$ cat src/rtl/ps2_key_display.sv
// ps2_key_display: PS/2 keyboard front end for a row of 7-segment digits.
// Synchronises the raw PS/2 lines, assembles and validates 11-bit frames,
// follows make/break sequences and counts key presses in two BCD digits.
// Optional feature macro: PS2_ASCII_EN (set-2 scancode to ASCII table).
module ps2_key_display #(
  parameter int TIMEOUT_CYC = 50000,
  parameter int SYNC_STAGES = 3
) (
  input  logic       clk,
  input  logic       clrn,
  input  logic       ps2_clk,
  input  logic       ps2_data,
  output logic [3:0] code_hi,
  output logic [3:0] code_lo,
  output logic [3:0] cnt_tens,
  output logic [3:0] cnt_ones,
  output logic       key_down,
  output logic       blank,
  output logic       frame_err,
  output logic [7:0] ascii
);

  localparam int TW = $clog2(TIMEOUT_CYC + 1);

  typedef enum logic [1:0] {S_IDLE, S_HELD, S_BREAK, S_BREAK_IDLE} state_t;

  logic [SYNC_STAGES-1:0] clk_sync, dat_sync;
  logic                   clk_prev;
  logic                   fall_p0;
  logic                   dat_p0;
  logic [3:0]             bitcnt;
  logic [9:0]             frame_p0;
  logic [TW-1:0]          tcnt;
  logic                   vld_p1;
  logic [7:0]             byte_p1;
  logic                   frame_ok;
  state_t                 state, nstate;
  logic [7:0]             key_code;
  logic [7:0]             cnt;
  logic                   nkey_down, latch, inc;

  // Two-digit BCD increment, 99 wraps to 00.
  function automatic logic [7:0] bcd_inc(input logic [7:0] v);
    logic [3:0] t, o;
    t = v[7:4];
    o = v[3:0];
    if (o == 4'd9) begin
      o = 4'd0;
      t = (t == 4'd9) ? 4'd0 : t + 4'd1;
    end else begin
      o = o + 4'd1;
    end
    return {t, o};
  endfunction

  // Synchronisers idle high, matching the PS/2 bus idle level.
  always_ff @(posedge clk or negedge clrn) begin
    if (!clrn) begin
      clk_sync <= '1;
      dat_sync <= '1;
      clk_prev <= 1'b1;
    end else begin
      clk_sync <= {clk_sync[SYNC_STAGES-2:0], ps2_clk};
      dat_sync <= {dat_sync[SYNC_STAGES-2:0], ps2_data};
      clk_prev <= clk_sync[SYNC_STAGES-1];
    end
  end

  // ---- stage p0: falling-edge detect and bit sample
  assign fall_p0 = clk_prev & ~clk_sync[SYNC_STAGES-1];
  assign dat_p0  = dat_sync[SYNC_STAGES-1];

  // frame_p0 holds start, d0..d7, parity; the stop bit is checked live.
  assign frame_ok = ~frame_p0[0] & dat_p0 & (^frame_p0[9:1]);

  // Bit collection, frame validation and partial-frame timeout.
  always_ff @(posedge clk or negedge clrn) begin
    if (!clrn) begin
      bitcnt    <= 4'd0;
      frame_p0  <= 10'd0;
      tcnt      <= '0;
      vld_p1    <= 1'b0;
      byte_p1   <= 8'd0;
      frame_err <= 1'b0;
    end else begin
      vld_p1    <= 1'b0;
      frame_err <= 1'b0;
      if (fall_p0) begin
        tcnt <= '0;
        if (bitcnt == 4'd10) begin
          bitcnt    <= 4'd0;
          vld_p1    <= frame_ok;
          frame_err <= ~frame_ok;
          byte_p1   <= frame_p0[8:1];
        end else begin
          frame_p0[bitcnt] <= dat_p0;
          bitcnt           <= bitcnt + 4'd1;
        end
      end else if (bitcnt == 4'd0) begin
        tcnt <= '0;
      end else if (tcnt == TW'(TIMEOUT_CYC - 1)) begin
        tcnt   <= '0;
        bitcnt <= 4'd0;
      end else begin
        tcnt <= tcnt + 1'b1;
      end
    end
  end

  // ---- stage p1: delivered byte drives the make/break FSM
  always_ff @(posedge clk or negedge clrn) begin
    if (!clrn) state <= S_IDLE;
    else       state <= nstate;
  end

  // Next state plus key latch / count-increment strobes.
  always_comb begin
    nstate    = state;
    nkey_down = key_down;
    latch     = 1'b0;
    inc       = 1'b0;
    if (vld_p1) begin
      unique case (state)
        S_IDLE: begin
          if (byte_p1 == 8'hF0) begin
            nstate = S_BREAK_IDLE;
          end else if (byte_p1 != 8'hE0) begin
            latch     = 1'b1;
            inc       = 1'b1;
            nkey_down = 1'b1;
            nstate    = S_HELD;
          end
        end
        S_HELD: begin
          if (byte_p1 == 8'hF0) begin
            nstate = S_BREAK;
          end else if (byte_p1 != 8'hE0 && byte_p1 != key_code) begin
            latch = 1'b1;
            inc   = 1'b1;
          end
        end
        S_BREAK: begin
          if (byte_p1 == key_code) begin
            nkey_down = 1'b0;
            nstate    = S_IDLE;
          end else begin
            nstate = S_HELD;
          end
        end
        default: nstate = S_IDLE;
      endcase
    end
  end

  // Registered display state, updated with the FSM transition.
  always_ff @(posedge clk or negedge clrn) begin
    if (!clrn) begin
      key_code <= 8'd0;
      key_down <= 1'b0;
      cnt      <= 8'd0;
    end else begin
      key_down <= nkey_down;
      if (latch) key_code <= byte_p1;
      if (inc)   cnt      <= bcd_inc(cnt);
    end
  end

`ifdef PS2_ASCII_EN
  logic [7:0] ascii_r;

  // Set-2 scancode to lowercase ASCII; unmapped codes give 0.
  function automatic logic [7:0] to_ascii(input logic [7:0] sc);
    case (sc)
      8'h1C: return 8'h61; 8'h32: return 8'h62; 8'h21: return 8'h63;
      8'h23: return 8'h64; 8'h24: return 8'h65; 8'h2B: return 8'h66;
      8'h34: return 8'h67; 8'h33: return 8'h68; 8'h43: return 8'h69;
      8'h3B: return 8'h6A; 8'h42: return 8'h6B; 8'h4B: return 8'h6C;
      8'h3A: return 8'h6D; 8'h31: return 8'h6E; 8'h44: return 8'h6F;
      8'h4D: return 8'h70; 8'h15: return 8'h71; 8'h2D: return 8'h72;
      8'h1B: return 8'h73; 8'h2C: return 8'h74; 8'h3C: return 8'h75;
      8'h2A: return 8'h76; 8'h1D: return 8'h77; 8'h22: return 8'h78;
      8'h35: return 8'h79; 8'h1A: return 8'h7A;
      8'h45: return 8'h30; 8'h16: return 8'h31; 8'h1E: return 8'h32;
      8'h26: return 8'h33; 8'h25: return 8'h34; 8'h2E: return 8'h35;
      8'h36: return 8'h36; 8'h3D: return 8'h37; 8'h3E: return 8'h38;
      8'h46: return 8'h39; 8'h29: return 8'h20;
      default: return 8'h00;
    endcase
  endfunction

  // ASCII is latched together with key_code and held after release.
  always_ff @(posedge clk or negedge clrn) begin
    if (!clrn)      ascii_r <= 8'h00;
    else if (latch) ascii_r <= to_ascii(byte_p1);
  end

  assign ascii = ascii_r;
`else
  assign ascii = 8'h00;
`endif

  assign code_hi  = key_code[7:4];
  assign code_lo  = key_code[3:0];
  assign cnt_tens = cnt[7:4];
  assign cnt_ones = cnt[3:0];
  assign blank    = ~key_down;

endmodule
$ cat config.mk
export PLATFORM = ihp-sg13g2
export DESIGN_NAME = ps2_key_display
export DESIGN_NICKNAME = d
export VERILOG_FILES = /design/src/rtl/ps2_key_display.sv
export SDC_FILE = /design/constraint.sdc
export NUM_CORES = 1
export LEC_CHECK = 0
export BUFFER_PORTS_ARGS = -buffer_cell sg13g2_buf_4
export CAP_MARGIN = 40
export CORE_MARGIN = 20
export CORE_UTILIZATION = 40
export CTS_CLUSTER_SIZE = 5
export DETAILED_ROUTE_END_ITERATION = 7
export PLACE_DENSITY_LB_ADDON = 0.3
export SYNTH_ARGS = -nofsm -noshare
export SYNTH_HDL_FRONTEND = slang
export SYNTH_SLANG_ARGS = --single-unit
$ cat constraint.sdc
create_clock -name clk -period 1.93 [get_ports clk]
set_clock_uncertainty 0.1 [all_clocks]
set_input_delay 0 -clock clk [delete_from_list [all_inputs] [get_ports clk]]
set_output_delay 0 -clock clk [all_outputs]
set_load 0.01 [all_outputs]
$ cat ihp-sg13g2_excerpts/config.mk
# From ihp-sg13g2/config.mk (excerpt)
# The design's config.mk overrides what is set with ?=.
export DONT_USE_CELLS += \
sg13g2_lgcp_1 \
sg13g2_sighold \
sg13g2_slgcp_1 \
sg13g2_dfrbp_2
export CORE_MARGIN ?= 17.5
export PLACE_DENSITY ?= 0.65
export MIN_ROUTING_LAYER    ?= Metal2
export MAX_ROUTING_LAYER    ?= Metal5
$ cat ihp-sg13g2_excerpts/tech.lef
# From ihp-sg13g2/lef/sg13g2_tech.lef (excerpt)
LAYER Metal1
  TYPE ROUTING ;
  DIRECTION HORIZONTAL ;
  PITCH 0.42 ;
  WIDTH 0.16 ;
END Metal1
LAYER Metal2
  TYPE ROUTING ;
  DIRECTION VERTICAL ;
  PITCH 0.48 ;
  WIDTH 0.20 ;
END Metal2
LAYER Metal3
  TYPE ROUTING ;
  DIRECTION HORIZONTAL ;
  PITCH 0.42 ;
  WIDTH 0.20 ;
END Metal3
LAYER Metal4
  TYPE ROUTING ;
  DIRECTION VERTICAL ;
  PITCH 0.48 ;
  WIDTH 0.20 ;
END Metal4
LAYER Metal5
  TYPE ROUTING ;
  DIRECTION HORIZONTAL ;
  PITCH 0.42 ;
  WIDTH 0.20 ;
END Metal5
# From ihp-sg13g2/lef/sg13g2_stdcell.lef (excerpt)
SITE CoreSite
  CLASS CORE ;
  SIZE 0.48 BY 3.78 ;
END CoreSite
$ cat ihp-sg13g2_excerpts/setRC.tcl
# From ihp-sg13g2/setRC.tcl (excerpt)
# kohm/um and pF/um, for estimates until the routed wires are extracted.
set_layer_rc -layer Metal2 -resistance 2.53519E-03 -capacitance 1.69121E-04
set_layer_rc -layer Metal3 -resistance 1.54329E-03 -capacitance 1.82832E-04
set_layer_rc -layer Metal4 -resistance 6.31424E-04 -capacitance 1.66454E-04
set_layer_rc -layer Metal5 -resistance 6.84051E-04 -capacitance 8.57431E-05
set_wire_rc -signal -resistance 2.07259E-03 -capacitance 1.73072E-04
set_wire_rc -clock -resistance 2.48603E-03 -capacitance 1.44812E-04
$ cat ihp-sg13g2_excerpts/cells.lib
/* An excerpt, not the whole library; the values are those that the flow read. It holds, for a
   selection of cell families, the type with the most total area after synthesis (run 1). Some cells
   of the worst setup path after layout (run 1) are included. Some of that path's arcs have their
   delay table, with only the index points near the path's slews and loads. Of an arc's conditions,
   only those that set its delay on the path are kept. The other tables are samples, cut to their
   first index points. Everything else is left out. */
/* ihp-sg13g2/lib/sg13g2_stdcell_typ_1p20V_25C.lib */
library (sg13g2_stdcell_typ_1p20V_25C) {
  delay_model : table_lookup;
  capacitive_load_unit (1,pf);
  leakage_power_unit : "1pW";
  time_unit : "1ns";
  voltage_unit : "1V";
  input_threshold_pct_fall : 50;
  input_threshold_pct_rise : 50;
  nom_temperature : 25;
  nom_voltage : 1.2;
  output_threshold_pct_fall : 50;
  output_threshold_pct_rise : 50;
  slew_lower_threshold_pct_fall : 20;
  slew_lower_threshold_pct_rise : 20;
  slew_upper_threshold_pct_fall : 80;
  slew_upper_threshold_pct_rise : 80;
  operating_conditions (sg13g2_stdcell_typ_1p20V_25C) {
    process : 1;
    temperature : 25;
    voltage : 1.2;
  }
  lu_table_template (TIMING_DELAY_7x7ds1) {
    variable_1 : input_net_transition;
    variable_2 : total_output_net_capacitance;
  }
  power_lut_template (passive_POWER_7x1ds1) {
    variable_1 : input_transition_time;
  }
  cell (sg13g2_dfrbpq_1) {
    area : 48.9888;
    cell_leakage_power : 510.516;
    pin (Q) {
      direction : "output";
      function : "IQ";
    }
    pin (CLK) {
      direction : "input";
      capacitance : 0.00276968;
      internal_power () {
        rise_power (passive_POWER_7x1ds1) {
          index_1 ("0.0186, 0.0966, 0.174");
          values ( \
            "0.0110468, 0.0106605, 0.0106869" \
          );
        }
      }
    }
    pin (D) {
      direction : "input";
      capacitance : 0.00141962;
    }
    pin (RESET_B) {
      direction : "input";
      capacitance : 0.00508666;
    }
    ff (IQ,IQN) {
      clear : "RESET_B'";
      clocked_on : "CLK";
      next_state : "D";
    }
  }
  cell (sg13g2_mux2_1) {
    area : 18.144;
    cell_leakage_power : 246.339;
    pin (X) {
      direction : "output";
      function : "(!S*A0)+(S*A1)";
      timing () {
        related_pin : "S";
        timing_sense : negative_unate;
        timing_type : combinational;
        when : "(A0 * !A1)";
        cell_fall (TIMING_DELAY_7x7ds1) {
          index_1 ("0.174, 0.3294, 0.6408");
          index_2 ("0.001, 0.0234");
          values ( \
            "0.193266, 0.259153", \
            "0.223782, 0.289763", \
            "0.268417, 0.334422" \
          );
        }
      }
    }
    pin (A0) {
      direction : "input";
      capacitance : 0.00278055;
    }
    pin (A1) {
      direction : "input";
      capacitance : 0.00288461;
    }
    pin (S) {
      direction : "input";
      capacitance : 0.00505031;
    }
  }
  cell (sg13g2_nand2_2) {
    area : 10.8864;
    pin (Y) {
      direction : "output";
      function : "!(A*B)";
      timing () {
        related_pin : "A";
        timing_sense : negative_unate;
        timing_type : combinational;
        cell_rise (TIMING_DELAY_7x7ds1) {
          index_1 ("0.174, 0.3294");
          index_2 ("0.001, 0.0468");
          values ( \
            "0.0479238, 0.162963", \
            "0.0586559, 0.215349" \
          );
        }
      }
    }
    pin (A) {
      direction : "input";
      capacitance : 0.00559162;
    }
    pin (B) {
      direction : "input";
      capacitance : 0.00571313;
    }
  }
  cell (sg13g2_nor4_2) {
    area : 21.7728;
    pin (Y) {
      direction : "output";
      function : "!(A+B+C+D)";
      timing () {
        related_pin : "B";
        timing_sense : negative_unate;
        timing_type : combinational;
        cell_rise (TIMING_DELAY_7x7ds1) {
          index_1 ("0.0186, 0.0966");
          index_2 ("0.001, 0.0468");
          values ( \
            "0.106402, 0.381209", \
            "0.131772, 0.407908" \
          );
        }
      }
    }
    pin (A) {
      direction : "input";
      capacitance : 0.00575888;
    }
    pin (B) {
      direction : "input";
      capacitance : 0.00571716;
    }
    pin (C) {
      direction : "input";
      capacitance : 0.00567206;
    }
    pin (D) {
      direction : "input";
      capacitance : 0.00553397;
    }
  }
  cell (sg13g2_xor2_1) {
    area : 14.5152;
    cell_leakage_power : 184.817;
    pin (X) {
      direction : "output";
      function : "(A^B)";
      timing () {
        related_pin : "A";
        timing_sense : positive_unate;
        timing_type : combinational;
        when : "!B";
        cell_fall (TIMING_DELAY_7x7ds1) {
          index_1 ("0.0186, 0.0966");
          index_2 ("0.001, 0.0234");
          values ( \
            "0.0876569, 0.14919", \
            "0.116582, 0.179129" \
          );
        }
      }
    }
    pin (A) {
      direction : "input";
      capacitance : 0.00574527;
    }
    pin (B) {
      direction : "input";
      capacitance : 0.00513561;
    }
  }
}
Yosys cells after proc, flatten, opt, wreduce, memory -nomap -nowiden:

Index checks and enable logic that the tools add are counted.

* input bits: 4
* memories: 0
* register bits after elaboration: 66
* bits in latches: 0
* output and inout bits: 27
* bits in read-only memories: 0
* logic and storage cells: 88
* memory bits (writable): 0

* div/mod/pow operators: 0
* bitwise gates (word level): 8
* $add $sub $neg: 4
* $mul: 0
* equality and inequality tests: 16
* $lt $le $gt $ge: 2
* shift operators: 0
* muxes and demuxes: 31
* reduce and logical (&&, ||, !) cells: 13

Operators by type and width (number)
* 2-to-1 mux 16 bit: 3
* 2-to-1 mux 4 bit: 6
* adder 16 x 1 -> 16 bit (second input constant): 1
* equality test 16 bit (second input constant): 1
* 2-to-1 mux 1 bit: 14
* adder 4 x 1 -> 4 bit (second input constant): 3
* equality test 4 bit (second input constant): 3
* bitwise mux 10 bit: 1
* != test 2 bit (second input constant): 5
* XOR reduction 9 bit: 1
* equality test 8 bit: 1
* equality test 8 bit (second input constant): 1
* != test 8 bit: 1
* != test 8 bit (second input constant): 1
* AND reduction 2 bit: 4
* 2-to-1 mux 2 bit: 3
* case mux 2 bit (3 select lines): 1
* < comparator 4 x 5 -> 1 bit (second input constant): 1
* NOT 1 bit: 5
* AND reduction 5 bit: 1
* demux 1 bit (select 4 bit): 1
* greater-or-equal comparator 4 x 1 -> 1 bit (second input constant): 1
* logical NOT 4 bit: 1
* case mux 1 bit (2 select lines): 2
* 8 further kinds: 12

Longest topological paths before layout:

Gate-level depths: netlist (run 1).

* word-level depth: 7
* depth in mapped cells: 6
* mapped depth without buffers: 5

Least setup slack after synthesis (run 1):

No wires, ideal clock.

* kind: register to register
* start point: register key_code[3]
* end point: register key_code[0]
* buffers on the path: 1
* setup time: 122 ps
* arrival: 975 ps
* stages on the path, launching flop included: 7
* setup slack: 733 ps
* data required time: 1708 ps
* period minus slack after synthesis: 1197 ps
* cell sequence: dfrbpq_1 -> xor2_1 -> nor4_2 -> nand3_1 -> nand2_2 -> buf_8 -> mux2_1

* word-level cells in the longest chain between the ends: 6

RTL lines
* from (decl): line 38 `logic [7:0] key_code;`
* from (signal assigned): line 163 `if (latch) key_code <= byte_p1;`
* != test 8 bit: line 137 `end else if (byte_p1 != 8'hE0 && byte_p1 != key_code) begin`
* logical AND 1 bit: line 137
* 2-to-1 mux 1 bit: line 137
* 2-to-1 mux 1 bit: line 135 `if (byte_p1 == 8'hF0) begin`
* case mux 1 bit (2 select lines): line 123 `unique case (state)`
* 2-to-1 mux 1 bit: line 122 `if (vld_p1) begin`

No other way between the ends.
A chain may end at the register's enable or synchronous reset.

Worst setup path in the final report (run 1):

* start point: register byte_p1[7]
* end point: register key_code[4]

* word-level cells in the longest chain between the ends: 6
* elaborated cells between the ends (all ways): 10
* those cells by class: eq/ne: 3; mux: 6; reduce/logical: 1

RTL lines
* from (decl): line 35 `logic [7:0] byte_p1;`
* from (signal assigned): line 94 `byte_p1 <= frame_p0[8:1];`
* != test 8 bit (on tied branches): line 127, 137
* logical AND 1 bit: line 137
* 2-to-1 mux 1 bit: line 137
* 2-to-1 mux 1 bit: line 135
* case mux 1 bit (2 select lines) *: line 123
* 2-to-1 mux 1 bit *: line 122

Every way passes the cells marked *; elsewhere a longest branch is shown, timed or not.

The excerpt's cells in the synthesized netlist (run 1):

Instances and area
* dfrbpq_1: number 66, area of all instances 3233.3 µm²
* mux2_1: number 17, area of all instances 308.4 µm²
* xor2_1: number 19, area of all instances 275.8 µm²
* nor4_2: number 2, area of all instances 43.5 µm²
* nand2_2: number 1, area of all instances 10.9 µm²
* types not in the excerpt (25): number 190, area of all instances 1759.9 µm²
* all cells: number 295, area of all instances 5631.8 µm²

Cell delays on the worst setup path of the routed design (run 1):

Extracted parasitics: loads include the wires, and delays are computed at the effective capacitance, not at the whole load.

* kind: register to register
* launch clock arrival: 0.3251 ns

Arc by arc
* dfrbpq_1: arc CLK->Q, edge in and out rise->fall, wire delay to the input 0.0000 ns, input transition 0.0315 ns, fanout 4, load capacitance 0.0210 pF, arc delay 0.2094 ns
* xor2_1: arc A->X, edge in and out fall->fall, wire delay to the input 0.0002 ns, input transition 0.0720 ns, fanout 1, load capacitance 0.0071 pF, arc delay 0.1244 ns
* nor4_2: arc B->Y, edge in and out fall->rise, wire delay to the input 0.0000 ns, input transition 0.0687 ns, fanout 4, load capacitance 0.0217 pF, arc delay 0.2471 ns
* nand3_1: arc B->Y, edge in and out rise->fall, wire delay to the input 0.0006 ns, input transition 0.2342 ns, fanout 4, load capacitance 0.0178 pF, arc delay 0.2326 ns
* nand2_2: arc A->Y, edge in and out fall->rise, wire delay to the input 0.0000 ns, input transition 0.1876 ns, fanout 2, load capacitance 0.0093 pF, arc delay 0.0704 ns
* buf_1: arc A->X, edge in and out rise->rise, wire delay to the input 0.0000 ns, input transition 0.0567 ns, fanout 8, load capacitance 0.0512 pF, arc delay 0.2092 ns
* mux2_1: arc S->X, edge in and out rise->fall, wire delay to the input 0.0001 ns, input transition 0.2130 ns, fanout 1, load capacitance 0.0020 pF, arc delay 0.2040 ns

* arrival: 1.6232 ns
* data required time: 2.0400 ns
* setup slack: 0.4168 ns

==> results of run 1 <==
## worst max-delay path, cell delays in order (launching register included)
cell	delay, ns
sg13g2_dfrbpq_1	0.21
sg13g2_xor2_1	0.12
sg13g2_nor4_2	0.25
sg13g2_nand3_1	0.23
sg13g2_nand2_2	0.07
sg13g2_buf_1	0.21
sg13g2_mux2_1	0.20
## metrics by stage
| step | std cells | setup slack, ns |
|---|---|---|
| after detailed placement | 328 | 0.4149 |
| after floorplan | 302 | 0.7325 |
| after global routing | 362 | 0.3482 |
| after global placement | 328 | 0.4783 |
| after CTS | 362 | 0.4111 |
| final | 362 | 0.4168 |
## area by class of cell
cell class	instances	area, um^2	share of cell area (%)
Sequential cell	66	3233	49.53
Inverter	8	43.55	0.6670
Timing Repair Buffer	45	515.3	7.893
Tie cell	8	58.06	0.8894
Clock buffer	17	391.9	6.003
Clock inverter	14	76.20	1.167
Multi-Input combinational cell	204	2210	33.85
## cells in the mapped netlist, types with 3 or more instances
library cell / number
sg13g2_nand2_1: 29
sg13g2_a21oi_1: 5
sg13g2_nor4_1: 4
sg13g2_inv_1: 8
sg13g2_dfrbpq_1: 66
sg13g2_nand3_1: 18
sg13g2_nor2b_1: 7
sg13g2_xor2_1: 19
sg13g2_buf_2: 3
sg13g2_nand4_1: 7
sg13g2_xnor2_1: 16
sg13g2_o21ai_1: 19
sg13g2_nand2b_1: 6
sg13g2_buf_1: 12
sg13g2_nor2_1: 27
sg13g2_a21o_1: 4
sg13g2_mux2_1: 17
sg13g2_and3_1: 4
sg13g2_nor3_1: 8
## power by group through the flow
| stage | Sequential (mW) | Clock (mW) | Combinational, mW |
|---|---|---|---|
| 2_1_floorplan | 2.17 | 0 | 0.358 |
| 5_1_grt | 2.20 | 1.11 | 0.496 |
| 6_report | 2.18 | 1.03 | 0.442 |
| 3_3_place_gp | 2.20 | 0 | 0.432 |
| 4_1_cts | 2.18 | 1.05 | 0.446 |
| 3_5_place_dp | 2.20 | 0 | 0.438 |
## logic make-up after synthesis
group	synth area share (%)
and+or+nand+nor	19.23
DFF	57.41
xor gates and xnor gates	9.021
AOI/OAI and AO/OA	5.153
buffers and inverters	3.222
muxes	5.831
other	0.1289
## flip-flops by register name (all words and copies together), names as in the netlist, 2 cells and up
register and flops:
tcnt 16, frame_p0 10, byte_p1 8, cnt 8, key_code 8, bitcnt 4, clk_sync 3, dat_sync 3
state 2
## final timing paths
path,slack (ns),cells past startpoint,end
hold reg to reg,0.09,0,dat_sync[1]
max in group asynchronous,1.08,5,cnt[2]
min in group asynchronous,0.14,2,dat_sync[0]
setup reg to reg,0.42,6,key_code[4]
setup / recovery,0.42,6,key_code[4]
hold / removal,0.06,3,dat_sync[0]
## routing by layer
metal,vias up,track usage (%),share of wire (%)
Metal2,927,10.40,52
Metal3,7,7.501,47
Metal4,0,0,0.30
Metal1,1162,-,-
Metal5,-,0,0
## what timing repair did
action,in CTS,in global routing
setup buffers,0,0
hold buffers,3,0
endpoints found under the hold margin,20,0
==> results.yml, run 1 <==
sta:
  setup-violations-final: 0
  slew_violations: 0
  rsz0062_at_grt: "no"
  totalNegativeSetupSlack_ns: 0
  finalHoldWorstSlack_ns: 0.05821
  timing.slew.headroom_pct: 87.40
  final.period_utilization_pct: 78.40
  achievable-frequency_mhz: 660.9
  max_slew.worst_pin.slew_ns: 0.3160
  period_minus_slack_ns: 1.513
  max_fanout_violation_count: 1
  finalHoldViolations: 0
die:
  n_tap_cell: 0
  core-area_um2: 13390
  dieArea_um2: 25170
  initial_util_pct: 42.06
  rows: 30
  chip_width_um: 158.7
  design.portCount: 31
  die_height_um: 158.7
yosys:
  synth_cell_types: 30
  synthesis.instances: 295
  synth-seq-area-share_pct: 57.41
  synthDominantCellAreaShare_pct: 57.41
  postSynthRegisterBits: 66
  synth_top_flop_cell: "sg13g2_dfrbpq_1"
  synth_top_cells_by_area: "sg13g2_dfrbpq_1 (57%), sg13g2_mux2_1 (5.5%), sg13g2_xor2_1 (4.9%), sg13g2_xnor2_1 (4.1%), sg13g2_nand2_1 (3.7%)"
  syn_area_per_cell_um2: 19.09
  synth_largest_area_cell: "sg13g2_dfrbpq_1"
  netlist_area_um2: 5632
  number_of_warnings_reported_in_the_yosys_synthesis_log: 1
power_and_ir_drop:
  vdd_drop_max_uv: 8048
  power.clock.fraction_pct: 28.1
  powerDensity_nw_per_um2: 559.1
  swShare_pct: 19.92
  p_leak_nw: 465.8
  internal_power_mw: 2.922
  power.share.sequential_pct: 59.8
  combinational_group_share_of_total_power_pct: 12.1
  total_switching_power_uw: 727.2
  p_total_mw: 3.650
route:
  route.antenna.remaining_nets: 0
  post_drt_wl_per_cell_um: 21.36
  detailroute.via_count: 2096
  remaining_drc_errors: 0
  wirelength_um: 7733
  vias_per_cell: 5.790
  wirelength_metal2_um: 4057
  drt-pass1-iter-count: 4
  routed-wl-metal3_um: 3652
  route.metal4.wl_um: 23
  drt_iter0_drc: 57
final_layout:
  antenna-diode-count: 0
  nets: 354
  final_cell_mix: "sg13g2_dfrbpq_1 (66), sg13g2_nand2_1 (29), sg13g2_nor2_1 (27)"
  ratio_of_cells_with_drive_above_1_in_the_final_layout_pct: 12.15
  layout_commonest_cell: "sg13g2_dfrbpq_1"
  areaGrowthSynthToFinish_pct: 15.91
  fin_util_pct: 48.75
  layout.cell_area.non_filler_um2: 6528
  final.fill_count: 755
place:
  detailed_place.area_um2: 6011
  dp.final_hpwl_um: 5889
  gp_routability_congestion: 0.5136
  portBuffers: 22
global_route:
  grt_antenna_before_repair: 0
  grt_start_max_net_pins: 17
  via_count_of_the_first_global_routing_pass: 2139
  gr-usage-all-layers_pct: 4.396
  grt_overflow_total: 0
  first_pass_grt_wire_length_um: 12690
worst_setup_path:
  worst-endpoint-arrival_ns: 1.62
  start_kind: "flop"
  r2r-start: "byte_p1[7]"
  critical_path.max_fanout: 8
  crit_path_end_kind: "flop"
  timing.critical_path.required_ns: 2.04
  critPathKind: "flop to flop"
  setup.worst_path.start: "byte_p1[7]"
flow_run:
  max_cap_viol: 0
hold_path:
  min-delay-path-class: "primary input to flop"
  holdCritStartpoint: "ps2_data"
cts:
  clk_pin_slew_ns: 0.03
  clock_tree.htree_level_count: 4
  cts_tree: "built"
  tritoncts_num_sinks: 66
  clk_path_buf_depth: 2
  cts_repair_resize_count: 0
  cts-root-buf: "sg13g2_buf_4"
  tritoncts.num_buffers: 17
  worst_skew_pair.late_latency_ns: 0.33
run_status:
  status: "complete, but fails checks"
  violations: "max-fanout violations"
Power figures use the tool's default switching activity.
==> inputs of run 2 (changes only) <==
--- a/config.mk
+++ b/config.mk
@@ -5,6 +5,7 @@
 export SDC_FILE = /design/constraint.sdc
 export NUM_CORES = 1
 export LEC_CHECK = 0
+export ABC_AREA = 1
 export BUFFER_PORTS_ARGS = -buffer_cell sg13g2_buf_4
 export CAP_MARGIN = 40
 export CORE_MARGIN = 20
==> constraint.sdc (replaced) <==
create_clock -name clk -period 1.5 [get_ports clk]
set_clock_uncertainty 0.1 [all_clocks]
set_input_delay 0 -clock clk [delete_from_list [all_inputs] [get_ports clk]]
set_output_delay 0 -clock clk [all_outputs]
set_load 0.01 [all_outputs]
==> run 2 against run 1 <==
Effect of this change: the run still ends with max-fanout violations unresolved; count of clock-buffer cells in the layout stayed put; flip-flop and latch count did not move; critical path depth rose by 3; worst setup slack got worse by 0.32 ns; non-clock buffer count grew 9; global-route usage rose by 0.44 points; fmax up 8.2%; via count up 8.4%; synthesized cell count increased by 13%; first-iteration DRC count rose by 46%; hold slack improved by 0.0027 ns; combinational power grew 43%; critical endpoint is now tcnt[15]; largest power group unchanged; highest routed layer unchanged.
==> results.yml, run 2 <==
power_and_ir_drop:
  combinational_group_share_of_total_power_pct: 13.2
  swShare_pct: 20.27
  power.share.sequential_pct: 59.3
  internal_power_mw: 3.841
  powerDensity_nw_per_um2: 740.5
  power.clock.fraction_pct: 27.6
  vdd_drop_max_uv: 7446
  total_switching_power_uw: 976.7
  p_leak_nw: 452.7
final_layout:
  areaGrowthSynthToFinish_pct: 18.74
  nets: 406
  largest-register: "tcnt"
  ratio_of_cells_with_drive_above_1_in_the_final_layout_pct: 12.32
  layout_commonest_cell: "sg13g2_dfrbpq_1"
  final.fill_count: 772
  final_cell_mix: "sg13g2_dfrbpq_1 (66), sg13g2_inv_1 (62), sg13g2_nor2_1 (43)"
  antenna-diode-count: 0
  largest_reg_flops: 16
  layout.cell_area.non_filler_um2: 6506
  largest_registers: "tcnt: 16 flops, frame_p0: 10 flops"
place:
  detailed_place.area_um2: 5955
  dp.final_hpwl_um: 6134
  dp_slack_ns: 0.05794
  portBuffers: 22
  gp_routability_congestion: 0.4783
yosys:
  synth_cell_types: 21
  synthMostInstantiatedCell: "sg13g2_dfrbpq_1"
  synth_top_cells_by_area: "sg13g2_dfrbpq_1 (59%), sg13g2_nor2_1 (5.8%), sg13g2_nand2_1 (5.2%), sg13g2_inv_1 (4.8%), sg13g2_o21ai_1 (4.6%)"
  number_of_warnings_reported_in_the_yosys_synthesis_log: 1
  synth_top_flop_cell: "sg13g2_dfrbpq_1"
  syn_area_per_cell_um2: 16.41
  synthesis.instances: 334
  postSynthRegisterBits: 66
  synth.top_cells.by_count: "sg13g2_dfrbpq_1 (66), sg13g2_inv_1 (48), sg13g2_nor2_1 (44), sg13g2_nand2_1 (39), sg13g2_o21ai_1 (28)"
  synth_largest_area_cell: "sg13g2_dfrbpq_1"
  synth-seq-area-share_pct: 59.01
  synthDominantCellAreaShare_pct: 59.01
  netlist_area_um2: 5479
sta:
  rsz0062_at_grt: "no"
  final.period_utilization_pct: 93.24
  achievable-frequency_mhz: 715.0
  max_fanout_violation_count: 1
  post-route-worst-setup-slack_ns: 0.1014
  setup-violations-final: 0
  max_slew.worst_pin.slew_ns: 0.2417
  period_minus_slack_ns: 1.399
  finalHoldViolations: 0
  timing.slew.headroom_pct: 90.36
  slew_violations: 0
  totalNegativeSetupSlack_ns: 0
die:
  initial_util_pct: 41.43
  dieArea_um2: 24660
  chip_width_um: 157.0
  n_tap_cell: 0
  die_height_um: 157.0
  core-area_um2: 13230
  rows: 30
  design.portCount: 31
global_route:
  grt_overflow_total: 0
  first_pass_grt_wire_length_um: 13350
  gr-usage-all-layers_pct: 4.837
  grt.metal3_usage_pct: 7.089
  grt_antenna_before_repair: 0
  grt_busiest_layer: "Metal2"
  gr_metal2_demand_resource_pct: 12.74
  via_count_of_the_first_global_routing_pass: 2320
  grt_util_metal4_pct: 0.2264
  grt_start_max_net_pins: 17
route:
  wirelength_um: 8135
  route.antenna.remaining_nets: 0
  detailroute.via_count: 2273
  vias_per_cell: 5.490
  post_drt_wl_per_cell_um: 19.65
  drt-pass1-iter-count: 4
  drt_iter0_drc: 83
  remaining_drc_errors: 0
run_status:
  violations: "max-fanout violations"
  status: "complete, but fails checks"
worst_setup_path:
  worst-endpoint-arrival_ns: 1.51
  crit_path_end_kind: "flop"
  timing.critical_path.required_ns: 1.61
  critPathKind: "flop to flop"
  critical_path.max_fanout: 4
  start_kind: "flop"
cts:
  clock_tree.htree_level_count: 4
  tritoncts.num_buffers: 17
  tritoncts_num_sinks: 66
  clk_path_buf_depth: 2
  cts_tree: "built"
  clk_pin_slew_ns: 0.03
  cts-root-buf: "sg13g2_buf_4"
  worst_skew_pair.late_latency_ns: 0.33
hold_path:
  min-delay-path-class: "primary input to flop"
flow_run:
  max_cap_viol: 0
[run 2: changes by cell type after synthesis, moves of 4 or more]
cell | previous run | this run
sg13g2_inv_1 | 8 | 48
sg13g2_mux2_1 | 17 | 0
sg13g2_nor2_1 | 27 | 44
sg13g2_nor3_1 | 8 | 22
sg13g2_xor2_1 | 19 | 5
sg13g2_a21oi_1 | 5 | 15
sg13g2_nand2_1 | 29 | 39
sg13g2_o21ai_1 | 19 | 28
sg13g2_nand2b_1 | 6 | 1
sg13g2_and3_1 | 4 | 0
sg13g2_nor2b_1 | 7 | 3
[run 2: power by group through the flow]
stage	sequential [mW]	clock, mW	combinational, mW
global placement	2.88	0	0.628
detailed placement	2.88	0	0.628
floorplan	2.85	0	0.485
CTS	2.86	1.36	0.642
global route	2.88	1.44	0.712
finish	2.86	1.33	0.634
[run 2: critical path, cell delays in order (launching register included)]
cell             delay [ns]
sg13g2_dfrbpq_1        0.20
sg13g2_nand2_2         0.07
sg13g2_nor3_2          0.09
sg13g2_nand4_1         0.14
sg13g2_nor3_2          0.12
sg13g2_nand3_1         0.16
sg13g2_nor3_2          0.18
sg13g2_nand2_2         0.09
sg13g2_nand2_2         0.04
sg13g2_nor2b_2         0.09
[run 2: metal layers]
| metal | wire length [um] | up-vias |
|---|---|---|
| Metal1 | - | 1258 |
| Metal2 | 4691 | 971 |
| Metal3 | 3190 | 44 |
| Metal4 | 254 | 0 |
| Metal5 | 0 | - |
[run 2: cell type report]
type / count / area, um^2 / area share [%]
Clock buffer: 17 / 391.9 / 6.023
Clock inverter: 14 / 76.20 / 1.171
Inverter: 48 / 261.3 / 4.016
Multi-Input combinational cell: 207 / 1901 / 29.22
Sequential cell: 66 / 3233 / 49.69
Tie cell: 8 / 58.06 / 0.8924
Timing Repair Buffer: 54 / 584.2 / 8.979
[run 2: kinds of logic (layout without fill, tap and decap cells)]
family | after synthesis | in the layout | synth area share (%)
flops | 66 | 66 | 59.01
compound gates | 44 | 44 | 7.351
simple gates | 142 | 142 | 21.59
xor+xnor | 21 | 21 | 5.563
other cells | 1 | 8 | 0.1325
buf+inv | 60 | 133 | 6.358
[run 2: per-stage QoR]
stage	total power, mW	hold WS, ns	instances	util (%)
5_1_grt	5.028	0.03693	414	49.19
3_5_place_dp	3.507	0.02378	377	45.02
2_1_floorplan	3.337	-0.04916	341	-
6_report	4.818	0.06088	414	49.19
3_3_place_gp	3.503	0.02308	377	45.02
4_1_cts	4.862	0.04134	411	48.93
[run 2: final timing paths]
kind	startpoint	to	slack [ns]	cells past startpoint
setup / recovery	tcnt[0]	tcnt[15]	0.10	9
hold / removal	ps2_clk	clk_sync[0]	0.06	3
setup reg to reg	tcnt[0]	tcnt[15]	0.10	9
hold reg to reg	clk_sync[0]	clk_sync[1]	0.09	0
max in group asynchronous	clrn	cnt[0]	0.66	4
min in group asynchronous	clrn	frame_p0[4]	0.16	2
[run 2: timing repair]
item,4_1_cts,5_1_grt
setup endpoints to repair,0,10
resized for setup,0,2
endpoints found under the hold margin,15,0
setup buffers,0,3
hold buffers,3,0
==> inputs of run 3 (changes only) <==
==> constraint.sdc (replaced) <==
create_clock -name clk -period 1.6 [get_ports clk]
set_clock_uncertainty 0.1 [all_clocks]
set_input_delay 0 -clock clk [delete_from_list [all_inputs] [get_ports clk]]
set_output_delay 0 -clock clk [all_outputs]
set_load 0.01 [all_outputs]
==> run 3 against run 2 <==
Effect of this change: the flow still finishes with violations (max-fanout violations); final cell count increased by 0.97%; routed wire length down 3.4%; count of clock-buffer cells in the layout unchanged; highest routed layer unchanged.
==> results.yml, run 3 (synthesized netlist as in run 2, its figures left out) <==
run_status:
  status: "complete, but fails checks"
  violations: "max-fanout violations"
final_layout:
  final.fill_count: 769
  layout_commonest_cell: "sg13g2_dfrbpq_1"
  antenna-diode-count: 0
  final_instance_count_excl_fillers: 418
  multi_input_area_um2: 1891
  largest_reg_flops: 16
  nets: 410
  final-seq-area_um2: 3233
  ratio_of_cells_with_drive_above_1_in_the_final_layout_pct: 11.24
  largest_registers: "tcnt: 16 flops, frame_p0: 10 flops"
  areaGrowthSynthToFinish_pct: 19.01
  largest-register: "tcnt"
  layout.cell_area.non_filler_um2: 6521
  final_cell_mix: "sg13g2_dfrbpq_1 (66), sg13g2_inv_1 (62), sg13g2_nor2_1 (44)"
worst_setup_path:
  worst_path_largest_cell_delay_ns: 0.20
  cp_slowest_cell: "sg13g2_dfrbpq_1"
  worst-endpoint-arrival_ns: 1.59
  critPathKind: "flop to flop"
  critical_path.max_fanout: 4
  path_cells: "nand2_2, nor3_2, nand4_1, nor3_2, nand3_1, nor3_2, nand2_2, nand2_2, nor2b_2"
  start_kind: "flop"
  crit_path_end_kind: "flop"
  timing.critical_path.required_ns: 1.71
  r2r.worst_path.cells: 9
sta:
  timing.slew.headroom_pct: 89.09
  setup-violations-final: 0
  final.period_utilization_pct: 92.90
  slew_violations: 0
  achievable-frequency_mhz: 672.8
  max_slew.worst_pin.slew_ns: 0.2737
  max_fanout_violation_count: 1
  totalNegativeSetupSlack_ns: 0
  finalHoldViolations: 0
  period_minus_slack_ns: 1.486
cts:
  clock_tree.htree_level_count: 4
  tritoncts.num_buffers: 17
  cts_tree: "built"
  cts-root-buf: "sg13g2_buf_4"
  tritoncts_num_sinks: 66
  clk_pin_slew_ns: 0.03
  worst_skew_pair.late_latency_ns: 0.32
  clk_path_buf_depth: 2
power_and_ir_drop:
  powerDensity_nw_per_um2: 692.0
  vdd_drop_max_uv: 16390
  p_leak_nw: 453.3
route:
  detailroute.via_count: 2242
  post_drt_wl_per_cell_um: 18.79
  route.antenna.remaining_nets: 0
  drt_iter0_drc: 77
  drt-pass1-iter-count: 4
  remaining_drc_errors: 0
  wirelength_um: 7855
  vias_per_cell: 5.364
global_route:
  gr-usage-all-layers_pct: 4.492
  grt_overflow_total: 0
  grt_start_max_net_pins: 17
  first_pass_grt_wire_length_um: 12520
  grt_antenna_before_repair: 0
  via_count_of_the_first_global_routing_pass: 2206
place:
  total_instance_count_after_detailed_placement: 378
  dp.final_hpwl_um: 5950
  detailed_place.area_um2: 5960
  portBuffers: 22
  gp_routability_congestion: 0.4768
die:
  design.portCount: 31
  core-area_um2: 13230
  initial_util_pct: 41.43
  die_height_um: 157.0
  n_tap_cell: 0
  rows: 30
  dieArea_um2: 24660
  chip_width_um: 157.0
flow_run:
  max_cap_viol: 0
hold_path:
  holdPathStages: 3
  min-delay-path-class: "primary input to flop"
run 3: cell types whose count changed in the layout (fill, tap and decap cells not counted):
cell / change
sg13g2_buf_1: +6
sg13g2_buf_2: -2
sg13g2_nor2_1: +1
sg13g2_nor2_2: -1
sg13g2_nor3_1: +1
sg13g2_nor3_2: -1
run 3: report_power, final:
group	internal, mW	total, mW	switching, mW
logic	0.263	0.595	0.332
registers	2.56	2.68	0.117
clock network	0.777	1.24	0.462
total	3.60	4.51	0.911
run 3: metrics by stage:
step / worst slack, ns / hold WS, ns / total power [mW] / utilization [%]
2_1_floorplan: 0.2285 / -0.04916 / 3.128 / -
3_3_place_gp: 0.2059 / 0.02524 / 3.274 / 45.06
3_5_place_dp: 0.1177 / 0.02918 / 3.291 / 45.06
4_1_cts: 0.1021 / 0.05137 / 4.553 / 48.97
5_1_grt: -0.05746 / 0.04646 / 4.711 / 49.30
6_report: 0.1136 / 0.06735 / 4.513 / 49.30
run 3: critical path, delay by kind of cell, from the launching register on:
family	cells	cell delay [ns]
DFF	1	0.20
and+or+nand+nor	9	1.06
run 3: path summary, 6_finish.rpt:
kind,to,slack (ns),startpoint
worst max-delay path,tcnt[15],0.11,tcnt[0]
worst min register to register,clk_sync[1],0.09,clk_sync[0]
max in group asynchronous,state[0],0.75,clrn
worst max register to register,tcnt[15],0.11,tcnt[0]
min in group asynchronous,clk_sync[0],0.13,clrn
worst min-delay path,dat_sync[0],0.07,ps2_data
run 3: layout make-up:
type,instances,share of cell area (%)
timing repair buffer,58,9.349
tie,8,0.8904
sequential,66,49.58
inverter,48,4.007
multi-input combinational,207,28.99
clock buffer,17,6.010
clock inverter,14,1.169
run 3: per-layer routing:
metal | global-route usage, % | part of all wire [%] | wire length [um] | up-vias
Metal5 | 0 | 0 | 0 | -
Metal4 | 0 | 1.3 | 102 | 0
Metal3 | 6.930 | 40 | 3131 | 21
Metal2 | 11.58 | 59 | 4621 | 946
Metal1 | - | - | - | 1275
run 3: what timing repair did:
action                     in CTS  in global routing
resized for setup               0                  0
setup endpoints to repair       0                  2
setup buffers                   0                  6
hold endpoints to repair       11                  0
hold buffers                    3                  0
